`config.mk`:
```
export PLATFORM = ihp-sg13g2
export DESIGN_NAME = chord_note_sequencer
export DESIGN_NICKNAME = d
export VERILOG_FILES = /design/src/rtl/chord_note_sequencer.sv
export SDC_FILE = /design/constraint.sdc
export NUM_CORES = 1
export LEC_CHECK = 0
export BUFFER_PORTS_ARGS = -buffer_cell sg13g2_buf_4
export CAP_MARGIN = 30
export CORE_UTILIZATION = 40
export CTS_BUF_LIST = sg13g2_buf_2
export DETAILED_ROUTE_END_ITERATION = 8
export GPL_TIMING_DRIVEN = 0
export HOLD_SLACK_MARGIN = 0.05
export PLACE_DENSITY_LB_ADDON = 0.2
export SLEW_MARGIN = 30
export SYNTH_ARGS = -nofsm -noshare
export SYNTH_HDL_FRONTEND = slang
export SYNTH_SLANG_ARGS = --single-unit
```
`constraint.sdc`:
```
create_clock -name clk -period 1.7 [get_ports clk]
set_input_delay 0.085 -clock clk [delete_from_list [all_inputs] [get_ports clk]]
set_output_delay 0.085 -clock clk [all_outputs]
set_load 0.01 [all_outputs]
```
`src/rtl/chord_note_sequencer.sv`:
```
`timescale 1ns/1ps
// Note sequencer for the chords datapath: buffers {freq, duration} events in a small
// queue and plays them one at a time, timing notes and gaps in audio sample ticks.
module chord_note_sequencer #(
  parameter int FREQ_BITS   = 24,
  parameter int DUR_BITS    = 16,
  parameter int FIFO_DEPTH  = 4,
  parameter int GAP_SAMPLES = 8
) (
  input  logic                          clk,
  input  logic                          reset,
  input  logic                          new_sample_ready,
  input  logic                          note_valid,
  output logic                          note_ready,
  input  logic [FREQ_BITS-1:0]          note_freq,
  input  logic [DUR_BITS-1:0]           note_duration,
  input  logic                          flush,
  output logic [FREQ_BITS-1:0]          base_note_freq,
  output logic                          base_note_active,
  output logic                          note_done,
  output logic                          busy,
  output logic [$clog2(FIFO_DEPTH):0]   fifo_count,
  output logic [1:0]                    dbg_state_o
);

  localparam int PTR_W = $clog2(FIFO_DEPTH);
  localparam int CNT_W = PTR_W + 1;
  localparam int GAP_W = (GAP_SAMPLES < 2) ? 1 : $clog2(GAP_SAMPLES + 1);

  localparam logic [1:0] ST_IDLE = 2'd0;
  localparam logic [1:0] ST_PLAY = 2'd1;
  localparam logic [1:0] ST_GAP  = 2'd2;

  localparam logic [CNT_W-1:0] DEPTH_C = CNT_W'(FIFO_DEPTH);
  localparam logic [GAP_W-1:0] GAP_C   = GAP_W'(GAP_SAMPLES);

  logic [1:0]           state_q, state_d;
  logic [PTR_W-1:0]     wr_ptr_q, wr_ptr_d;
  logic [PTR_W-1:0]     rd_ptr_q, rd_ptr_d;
  logic [CNT_W-1:0]     count_q, count_d;
  logic [FREQ_BITS-1:0] freq_q, freq_d;
  logic                 active_q, active_d;
  logic                 done_q, done_d;
  logic [DUR_BITS-1:0]  remaining_q, remaining_d;
  logic [GAP_W-1:0]     gap_q, gap_d;

  logic [FREQ_BITS-1:0] freq_mem_q [FIFO_DEPTH];
  logic [DUR_BITS-1:0]  dur_mem_q  [FIFO_DEPTH];

  logic                 accept;
  logic                 push;
  logic                 pop;
  logic [FREQ_BITS-1:0] head_freq;
  logic [DUR_BITS-1:0]  head_dur;

  // Handshake: a note transfers on any rising edge where note_valid && note_ready.
  // note_ready depends only on the registered count plus reset/flush, never on note_valid.
  // A transferred zero-duration note is acknowledged but never stored.
  assign note_ready = reset && (count_q < DEPTH_C) && !flush;
  assign accept     = note_valid && note_ready;
  assign push       = accept && (note_duration != '0);
  assign pop        = reset && !flush && (state_q == ST_IDLE) && (count_q != '0);

  assign head_freq  = freq_mem_q[rd_ptr_q];
  assign head_dur   = dur_mem_q[rd_ptr_q];

  always_comb begin
    state_d     = state_q;
    wr_ptr_d    = wr_ptr_q;
    rd_ptr_d    = rd_ptr_q;
    count_d     = count_q;
    freq_d      = freq_q;
    active_d    = active_q;
    done_d      = 1'b0;
    remaining_d = remaining_q;
    gap_d       = gap_q;

    if (push) wr_ptr_d = wr_ptr_q + PTR_W'(1);
    if (pop)  rd_ptr_d = rd_ptr_q + PTR_W'(1);

    case ({push, pop})
      2'b10:   count_d = count_q + CNT_W'(1);
      2'b01:   count_d = count_q - CNT_W'(1);
      default: count_d = count_q;
    endcase

    case (state_q)
      ST_IDLE: begin
        if (pop) begin
          freq_d      = head_freq;
          active_d    = 1'b1;
          remaining_d = head_dur;
          state_d     = ST_PLAY;
        end
      end
      ST_PLAY: begin
        if (new_sample_ready) begin
          // Saturating compare keeps the counter from ever wrapping below zero.
          if (remaining_q <= DUR_BITS'(1)) begin
            active_d    = 1'b0;
            done_d      = 1'b1;
            remaining_d = '0;
            if (GAP_SAMPLES == 0) begin
              state_d = ST_IDLE;
            end else begin
              state_d = ST_GAP;
              gap_d   = GAP_C;
            end
          end else begin
            remaining_d = remaining_q - DUR_BITS'(1);
          end
        end
      end
      ST_GAP: begin
        if (new_sample_ready) begin
          if (gap_q <= GAP_W'(1)) begin
            gap_d   = '0;
            state_d = ST_IDLE;
          end else begin
            gap_d = gap_q - GAP_W'(1);
          end
        end
      end
      default: state_d = ST_IDLE;
    endcase

    // Flush silences the output but keeps the last frequency on base_note_freq.
    if (flush) begin
      state_d     = ST_IDLE;
      wr_ptr_d    = '0;
      rd_ptr_d    = '0;
      count_d     = '0;
      active_d    = 1'b0;
      done_d      = 1'b0;
      remaining_d = '0;
      gap_d       = '0;
    end
  end

  always_ff @(posedge clk) begin
    if (!reset) begin
      state_q     <= ST_IDLE;
      wr_ptr_q    <= '0;
      rd_ptr_q    <= '0;
      count_q     <= '0;
      freq_q      <= '0;
      active_q    <= 1'b0;
      done_q      <= 1'b0;
      remaining_q <= '0;
      gap_q       <= '0;
    end else begin
      state_q     <= state_d;
      wr_ptr_q    <= wr_ptr_d;
      rd_ptr_q    <= rd_ptr_d;
      count_q     <= count_d;
      freq_q      <= freq_d;
      active_q    <= active_d;
      done_q      <= done_d;
      remaining_q <= remaining_d;
      gap_q       <= gap_d;
    end
  end

  // Queue storage carries no reset; entries are only read after being written.
  always_ff @(posedge clk) begin
    if (push) begin
      freq_mem_q[wr_ptr_q] <= note_freq;
      dur_mem_q[wr_ptr_q]  <= note_duration;
    end
  end

  assign base_note_freq   = freq_q;
  assign base_note_active = active_q;
  assign note_done        = done_q;
  assign fifo_count       = count_q;
  assign busy             = (state_q != ST_IDLE) || (count_q != '0);
  assign dbg_state_o      = state_q;

endmodule

```
==> impl_metrics.json, run 1 <==
{
  "status": "completed",
  "num_rows": 56,
  "seq_area_sq_mm": 0.0106,
  "grt_overflow_total": 0,
  "antenna_found_initial": 0,
  "multi_input_area_sq_mm": 0.00707,
  "power.density_mw_per_mm2": 471,
  "max_clock_freq_mhz": 627,
  "core_region_area_sq_mm": 0.0452,
  "dpl_cell_area_sq_mm": 0.0213,
  "first_global_vias": 7473,
  "antenna_cells": 0,
  "die_h_microns": 249,
  "die_w_microns": 249,
  "slew_headroom": 0.819,
  "worst_hold_path_type": "input pin to flop",
  "period_share": 0.938,
  "yosys_warnings": 1,
  "ys_top_cells_by_area": "dfrbpq_1 58%, mux2_1 18%, mux4_1 8.3%, and2_1 1.9%, o21ai_1 1.8%",
  "ys_seq_area_frac": 0.579,
  "htreeDepth": 3,
  "final_area_sq_mm": 0.0228,
  "ys_types": 32,
  "vias": 6645,
  "antenna_left": 0,
  "cts.sink_count": 217,
  "grt_pass1_wl_microns": 51900,
  "nWellTaps": 0,
  "finalPower_mw": 10.7,
  "cts-root-buf": "buf_2",
  "finalHoldViolCount": 0,
  "synth.top_cell.area_share": 0.579,
  "setup_tns_ns": 0,
  "dp_hpwl_microns": 24900,
  "clk_latency_ns": 0.46,
  "nFillCells": 2502,
  "tightest_slew_ns": 0.454,
  "cap_violations": 0,
  "setup_viol": 0,
  "nets": 1224,
  "portBuffers": 76,
  "syn_area_sq_mm": 0.0184,
  "drv_slew": 0,
  "ir_worst_vdd_mv": 8.05,
  "gp_congestion": 0.472,
  "routed_wl_microns": 33500,
  "yosysTopAreaCell": "dfrbpq_1",
  "via_per_inst": 5.50,
  "synth_seq_cells": 217,
  "cp_data_arrival_time_ns": 1.92,
  "ioPinCount": 78,
  "skew_ns": 0.0342,
  "cts_tree": "done",
  "dieArea_sq_mm": 0.0621,
  "drive_gt1_frac": 0.171,
  "fin_crit_ns": 1.59,
  "wire_per_inst_microns": 27.7,
  "min_delay_path_depth": 3,
  "drv_fanout": 0,
  "fin_util": 0.505,
  "cts_made_buffers": 61,
  "rsz0062_at_grt": "no",
  "drc": 0,
  "drt_iter0_markers": 333,
  "cp-start-kind": "input pin",
  "p_leak_nw": 1530,
  "reg2reg_depth": 6,
  "crit_required_ns": 2.03,
  "first_pass_iters": 4,
  "area_growth_pct": 24.4,
  "avgSynthCellArea_sq_um": 24.9,
  "floorplan.initialDensity": 0.406,
  "synthTopCellsByCount": "217 x dfrbpq_1, 184 x mux2_1, 40 x mux4_1, 39 x and2_1, 36 x o21ai_1",
  "path_class": "input pin to flop",
  "yosysMostFrequentCell": "dfrbpq_1",
  "syn_inst": 738,
  "grt_max_degree": 9,
  "end_kind": "flop",
  "path_clk_slew_ns": 0.06,
  "critical_path.max_fanout": 8,
  "track_usage": 0.0721,
  "clockBufferDepth": 3,
  "synth-main-ff-cell": "dfrbpq_1"
}
cell families after synthesis:
group,synth area share
muxes,0.265
DFF,0.579
and+or+nand+nor,0.0709
AOI/OAI and AO/OA,0.0449
buffers and inverters,0.0360
xor gates and xnor gates,0.00395
other,0.000395
state kept, by name, summed over array words and instances, names as in the netlist, named ones only:
name,cells
base_note_active,1
base_note_freq,24
dbg_state_o,2
dur_mem_q,64
fifo_count,3
freq_mem_q,96
gap_q,4
note_done,1
rd_ptr_q,2
remaining_q,16
wr_ptr_q,2
cell type report:
class                      count  area share
buffer                        62      0.0270
clock buffer                  65      0.0258
clock inverter                28     0.00683
inverter                       8     0.00191
multi-input combinational    450       0.310
sequential                   217       0.466
tie                          217      0.0690
timing repair buffer         162      0.0942
final timing paths:
path / endpoint / start / slack (ns)
setup / recovery: freq_mem_q[2][15]$_DFFE_PP_ / note_duration[3] / 0.11
hold / removal: freq_mem_q[0][9]$_DFFE_PP_ / note_freq[9] / 0.20
hold reg to reg: base_note_active$_SDFFE_PP0P_ / base_note_active$_SDFFE_PP0P_ / 0.31
setup reg to reg: base_note_freq[12]$_SDFFE_PN0P_ / rd_ptr_q[0]$_SDFFE_PP0P_ / 0.13
per-stage QoR:
step | setup WS (ns) | instances | hold WS (ns)
after detailed placement | -0.147 | 1070 | 0.293
after CTS | 0.00329 | 1207 | 0.186
after floorplan | 0.527 | 954 | 0.209
final | 0.106 | 1209 | 0.203
after global placement | 0.0995 | 1030 | 0.293
after global routing | 0.0146 | 1209 | 0.135
critical path, stage by stage:
cell and delay (ns):
dlygate4sd3_1 0.37, buf_4 0.09, nor4_1 0.19, and4_1 0.20, buf_2 0.12, nor2_2 0.07, nand4_1 0.07, buf_2 0.13
buf_4 0.12, buf_1 0.25, mux2_1 0.22
power by group:
| part | switching, mW | internal [mW] |
|---|---|---|
| sequential | 0.171 | 7.53 |
| combinational | 0.360 | 0.613 |
| clock | 1.27 | 0.796 |
cells in the final DEF, fill, tap and decap left out, types with 3 or more instances in the layout:
cell and n:
dfrbpq_1 217, tiehi 217, mux2_1 184, buf_2 107
buf_4 92, buf_1 46, dlygate4sd3_1 44, mux4_1 40
and2_1 39, o21ai_1 36, inv_1 34, a21oi_1 29
nor2_1 19, nand2_1 15, nor3_1 14, a22oi_1 14
nand2b_1 9, nor4_1 9, nor2b_1 5, nand4_1 5
xnor2_1 4, or4_1 4, a221oi_1 4, and4_1 3
nand3b_1 3, nor4_2 3
layer usage:
| metal | GRT usage | vias to the layer above | wire (microns) |
|---|---|---|---|
| Metal5 | 0 | - | 16 |
| Metal4 | 0.00112 | 2 | 498 |
| Metal3 | 0.123 | 72 | 15700 |
| Metal2 | 0.169 | 2981 | 17300 |
| Metal1 | - | 3590 | - |
timing repair:
item                                    in CTS  in global routing
hold endpoints to repair                   186                  0
setup buffers                                0                  2
pin swaps                                    0                  1
resized for setup                            3                 12
hold buffers                                44                  0
gates cloned                                 0                  0
endpoints found under the setup margin      10                 52
(Power assumes the default switching activity.)
==> inputs of run 2 (changes only) <==
--- a/config.mk
+++ b/config.mk
@@ -13,6 +13,7 @@
 export GPL_TIMING_DRIVEN = 0
 export HOLD_SLACK_MARGIN = 0.05
 export PLACE_DENSITY_LB_ADDON = 0.2
+export RECOVER_POWER = 100
 export SLEW_MARGIN = 30
 export SYNTH_ARGS = -nofsm -noshare
 export SYNTH_HDL_FRONTEND = slang
==> run 2 against run 1 <==
  * Die area unchanged
  * Core utilization down 0.35 points
  * Combinational power decreased by 1%
  * Setup slack worse by 0.037 ns
  * Maximum frequency decreased by 2.3%
  * Final cell count stayed put
  * Critical path type unchanged
  * Clock skew grew 0.0026 ns
  * Wire length increased by 0.13%
  * Non-clock buffer count unchanged
  * Power is 0.17% lower
==> impl_metrics.json, run 2 (synthesized netlist as in run 1, its figures left out) <==
{
  "first_pass_iters": 5,
  "cts.sink_count": 217,
  "skew_ns": 0.0368,
  "final_area_sq_mm": 0.0227,
  "nWellTaps": 0,
  "core_region_area_sq_mm": 0.0452,
  "rsz0062_at_grt": "no",
  "drive_gt1_frac": 0.129,
  "ir_worst_vdd_mv": 8.16,
  "dieArea_sq_mm": 0.0621,
  "critical_path.max_fanout": 8,
  "worst_hold_path_type": "input pin to flop",
  "routed_wl_microns": 33600,
  "cts-root-buf": "buf_2",
  "cp_data_arrival_time_ns": 1.95,
  "cp_slowest_cell": "dlygate4sd3_1",
  "nFillCells": 2526,
  "p_leak_nw": 1530,
  "power.density_mw_per_mm2": 473,
  "crit_required_ns": 2.02,
  "drv_fanout": 0,
  "nets": 1224,
  "antenna_found_initial": 0,
  "via_per_inst": 5.51,
  "setup_tns_ns": 0,
  "mostFrequentLayoutCells": "217 x dfrbpq_1, 217 x tiehi, 184 x mux2_1",
  "portBuffers": 76,
  "fin_util": 0.502,
  "die_w_microns": 249,
  "htreeDepth": 3,
  "cp-start-kind": "input pin",
  "die_h_microns": 249,
  "area_growth_pct": 23.5,
  "cpLargestDelayFamily": "buffers and inverters",
  "wire_per_inst_microns": 27.8,
  "period_share": 0.960,
  "grt_max_degree": 9,
  "cts_tree": "done",
  "num_rows": 56,
  "first_global_vias": 7473,
  "ioPinCount": 78,
  "dpl_cell_area_sq_mm": 0.0213,
  "fin_crit_ns": 1.63,
  "slew_headroom": 0.823,
  "floorplan.initialDensity": 0.406,
  "max_clock_freq_mhz": 613,
  "drv_slew": 0,
  "dp_hpwl_microns": 24900,
  "finalHoldViolCount": 0,
  "cts_made_buffers": 61,
  "grt_overflow_total": 0,
  "critPathBufInv": 6,
  "max_stage_delay_ns": 0.37,
  "cap_violations": 0,
  "setup_viol": 0,
  "clockBufferDepth": 3,
  "path_clk_slew_ns": 0.06,
  "drt_iter0_markers": 314,
  "finalPower_mw": 10.7,
  "tightest_slew_ns": 0.445,
  "end_kind": "flop",
  "vias": 6657,
  "path_class": "input pin to flop",
  "antenna_cells": 0,
  "status": "completed",
  "drc": 0,
  "gp_congestion": 0.472,
  "clk_latency_ns": 0.46,
  "path_cells": "dlygate4sd3_1 -> buf_4 -> nor4_1 -> and4_1 -> buf_2 -> nor2_2 -> nand4_1 -> buf_2 -> buf_1 -> buf_1 -> mux2_1",
  "largest_reg_flops": 96,
  "antenna_left": 0,
  "regMostFlops": "freq_mem_q",
  "grt_pass1_wl_microns": 51900,
  "track_usage": 0.0721
}
## run 2: cell types whose count changed in the layout (fill, tap and decap cells not counted)
cell,delta
buf_2,-10
buf_4,-41
dlygate4sd2_1,+22
buf_1,+29
## run 2: through the flow
stage	hold WS (ns)	cells	worst slack, ns
after floorplan	0.209	954	0.527
after global placement	0.293	1030	0.0995
after detailed placement	0.293	1070	-0.147
after CTS	0.186	1207	0.00329
after global routing	0.135	1209	0.0119
final	0.208	1209	0.0686
## run 2: final timing paths
| path | from | to | slack, ns | cells past startpoint |
|---|---|---|---|---|
| worst max register to register | fifo_count[2]$_SDFFE_PP0P_ | freq_mem_q[1][18]$_DFFE_PP_ | 0.11 | 7 |
| worst min-delay path | note_freq[9] | freq_mem_q[0][9]$_DFFE_PP_ | 0.21 | 3 |
| worst min register to register | base_note_active$_SDFFE_PP0P_ | base_note_active$_SDFFE_PP0P_ | 0.31 | 2 |
| worst max-delay path | note_duration[3] | dur_mem_q[3][9]$_DFFE_PP_ | 0.07 | 11 |
## run 2: report_power, final
group          switching, mW  internal (mW)  total, mW
Clock                   1.27          0.796       2.07
Sequential             0.169           7.53       7.70
Combinational          0.359          0.602      0.961
Total                   1.80           8.93       10.7
## run 2: final cells by class
| cell class | count | area (sq um) | share of cell area |
|---|---|---|---|
| Sequential cell | 217 | 10600 | 0.469 |
| Multi-Input combinational cell | 450 | 7070 | 0.312 |
| Timing Repair Buffer | 162 | 2080 | 0.0917 |
| Tie cell | 217 | 1570 | 0.0695 |
| Clock buffer | 65 | 590 | 0.0260 |
| Buffer | 62 | 533 | 0.0235 |
| Clock inverter | 28 | 156 | 0.00688 |
| Inverter | 8 | 43.5 | 0.00192 |
## run 2: metal layers
metal   wire length (microns)  vias to the layer above  GRT usage  share of wire
Metal3                  15800                       75      0.123           0.47
Metal1                      -                     3591          -              -
Metal5                      0                        -          0              0
Metal4                    509                        0    0.00112          0.015
Metal2                  17300                     2991      0.169           0.52
## run 2: timing repair
action / 4_1_cts / 5_1_grt
endpoints found under the hold margin: 186 / 0
setup endpoints to repair: 10 / 52
pin swaps: 0 / 1
hold buffers: 44 / 0
setup buffers: 0 / 2
resized for setup: 3 / 12
## run 2: worst reg2reg max path: cells and delay by family (launching register included)
kind	cells	stage delay (ns)
simple gates	3	0.55
flops	1	0.24
buf+inv	3	0.50
mux	1	0.16
==> inputs of run 3 (changes only) <==
==> constraint.sdc (replaced) <==
create_clock -name clk -period 1.75 [get_ports clk]
set_input_delay 0.0875 -clock clk [delete_from_list [all_inputs] [get_ports clk]]
set_output_delay 0.0875 -clock clk [all_outputs]
set_load 0.01 [all_outputs]
==> run 3 against run 2 <==
  * Clock skew grew 0.00084 ns
  * Non-clock buffer count shrank 2
  * Global-route usage is essentially flat
  * Critical endpoint unchanged
==> impl_metrics.json, run 3 (synthesized netlist as in run 1, its figures left out) <==
{
  "dr_wl_metal3_microns": 15800,
  "first_global_vias": 7479,
  "multi_input_area_sq_mm": 0.00705,
  "setup_viol": 0,
  "power.density_mw_per_mm2": 460,
  "nets": 1222,
  "wire_per_inst_microns": 27.9,
  "whs_ns": 0.209,
  "top_layer": "Metal4",
  "portBuffers": 76,
  "power.switching_mw": 1.76,
  "dp_slack_ns": -0.0998,
  "drc": 0,
  "dpl_cell_area_sq_mm": 0.0213,
  "tightest_slew_ns": 0.451,
  "pwr-share-comb": 0.090,
  "drt-metal2-wl_microns": 17400,
  "rsz0062_at_grt": "no",
  "drive_gt1_frac": 0.129,
  "die_h_microns": 249,
  "largest_reg_flops": 96,
  "p_sw_frac": 0.168,
  "die_w_microns": 249,
  "drv_fanout": 0,
  "gp_congestion": 0.472,
  "seq_area_sq_mm": 0.0106,
  "dieArea_sq_mm": 0.0621,
  "finalPower_mw": 10.4,
  "cpLargestDelayFamily": "buffers and inverters",
  "antenna_found_initial": 0,
  "via_per_inst": 5.50,
  "cts_made_buffers": 61,
  "cap_violations": 0,
  "cp_slowest_cell": "dlygate4sd3_1",
  "skew_ns": 0.0377,
  "floorplan.initialDensity": 0.406,
  "path_clk_slew_ns": 0.06,
  "regMostFlops": "freq_mem_q",
  "crit_required_ns": 2.07,
  "max_clock_freq_mhz": 592,
  "dr_wl_metal4_microns": 424,
  "critPathBufInv": 6,
  "core_region_area_sq_mm": 0.0452,
  "end_kind": "flop",
  "dp_hpwl_microns": 24900,
  "internal_power_mw": 8.68,
  "first_pass_iters": 4,
  "clock_power_share": 0.193,
  "fin_crit_ns": 1.69,
  "slew_headroom": 0.820,
  "vias": 6643,
  "clk_latency_ns": 0.46,
  "cp_data_arrival_time_ns": 2.01,
  "drv_slew": 0,
  "antenna_cells": 0,
  "worst_hold_path_type": "input pin to flop",
  "grt_max_degree": 9,
  "mostFrequentLayoutCells": "217 x dfrbpq_1, 217 x tiehi, 184 x mux2_1",
  "grt_overflow_total": 0,
  "drt_iter0_markers": 279,
  "ioPinCount": 78,
  "nFillCells": 2521,
  "critical_path.max_fanout": 8,
  "period_share": 0.966,
  "clockBufferDepth": 3,
  "ir_worst_vdd_mv": 7.90,
  "path_cells": "dlygate4sd3_1 -> buf_4 -> nor4_1 -> and4_1 -> buf_2 -> nor2_2 -> nand4_1 -> buf_2 -> buf_4 -> buf_1 -> mux2_1",
  "path_class": "input pin to flop",
  "grt_pass1_wl_microns": 51900,
  "nWellTaps": 0,
  "cts.sink_count": 217,
  "p_leak_nw": 1530,
  "area_growth_pct": 23.4,
  "track_usage": 0.0720,
  "r2r_setup_slack_ns": 0.11,
  "finalHoldViolCount": 0,
  "status": "completed",
  "cts_tree": "done",
  "final_area_sq_mm": 0.0227,
  "cp-start-kind": "input pin",
  "cts-root-buf": "buf_2",
  "max_stage_delay_ns": 0.38,
  "htreeDepth": 3,
  "num_rows": 56,
  "routed_wl_microns": 33600,
  "antenna_left": 0,
  "p_seq_frac": 0.717,
  "final.setup.worst_slack_ns": 0.0595
}
-- run 3: changes by cell type in the layout (fill, tap and decap cells not counted) --
| cell | previous run | this run |
|---|---|---|
| buf_2 | 97 | 96 |
| buf_4 | 51 | 54 |
| nor3_1 | 14 | 15 |
| nor3_2 | 2 | 1 |
| nor4_2 | 3 | 2 |
| buf_1 | 75 | 71 |
| nor4_1 | 9 | 10 |
-- run 3: repair_timing --
item | 4_1_cts | 5_1_grt
hold buffers | 44 | 0
pin swaps | 0 | 0
gates resized for setup | 1 | 10
setup buffers | 0 | 0
hold endpoints to repair | 185 | 0
setup endpoints to repair | 3 | 60
-- run 3: final timing paths --
check / endpoint / cells after the start / from
max: dur_mem_q[3][9]$_DFFE_PP_ / 11 / note_duration[5]
min: freq_mem_q[0][9]$_DFFE_PP_ / 3 / note_freq[9]
max reg2reg: remaining_q[11]$_SDFFE_PP0P_ / 8 / remaining_q[8]$_SDFFE_PP0P_
min reg2reg: base_note_active$_SDFFE_PP0P_ / 2 / base_note_active$_SDFFE_PP0P_
-- run 3: power by group through the flow --
stage	logic (mW)	clock network (mW)	registers [mW]
after floorplan	0.642	0	7.54
after global placement	0.853	0	7.59
after detailed placement	0.875	0	7.60
after CTS	0.951	2.03	7.49
after global routing	1.03	2.27	7.51
final	0.937	2.01	7.48
-- run 3: worst reg2reg max path: stages (launching register included) --
cell and delay (ns):
dfrbpq_1 0.23, nor4_1 0.36, and4_1 0.22, buf_2 0.13
buf_1 0.11, buf_1 0.17, a221oi_1 0.13, o21ai_1 0.12
o21ai_1 0.06
-- run 3: final cells by class --
cell class                 instances  share of cell area
buffer                            62              0.0247
clock buffer                      65              0.0260
clock inverter                    28             0.00688
inverter                           8             0.00192
multi-input combinational        450               0.311
sequential                       217               0.469
tie                              217              0.0695
timing repair buffer             160              0.0909
-- run 3: metrics by stage --
stage	util	TNS, ns	std cells
finish	0.501	0	1207
global route	0.501	0	1207
CTS	0.504	0	1207
detailed placement	0.472	-5.41	1070
global placement	0.465	0	1030
floorplan	-	0	954
-- run 3: per-layer routing --
layer,up-vias,GRT usage
Metal5,-,0
Metal4,0,0.00112
Metal3,66,0.122
Metal2,2995,0.169
Metal1,3582,-
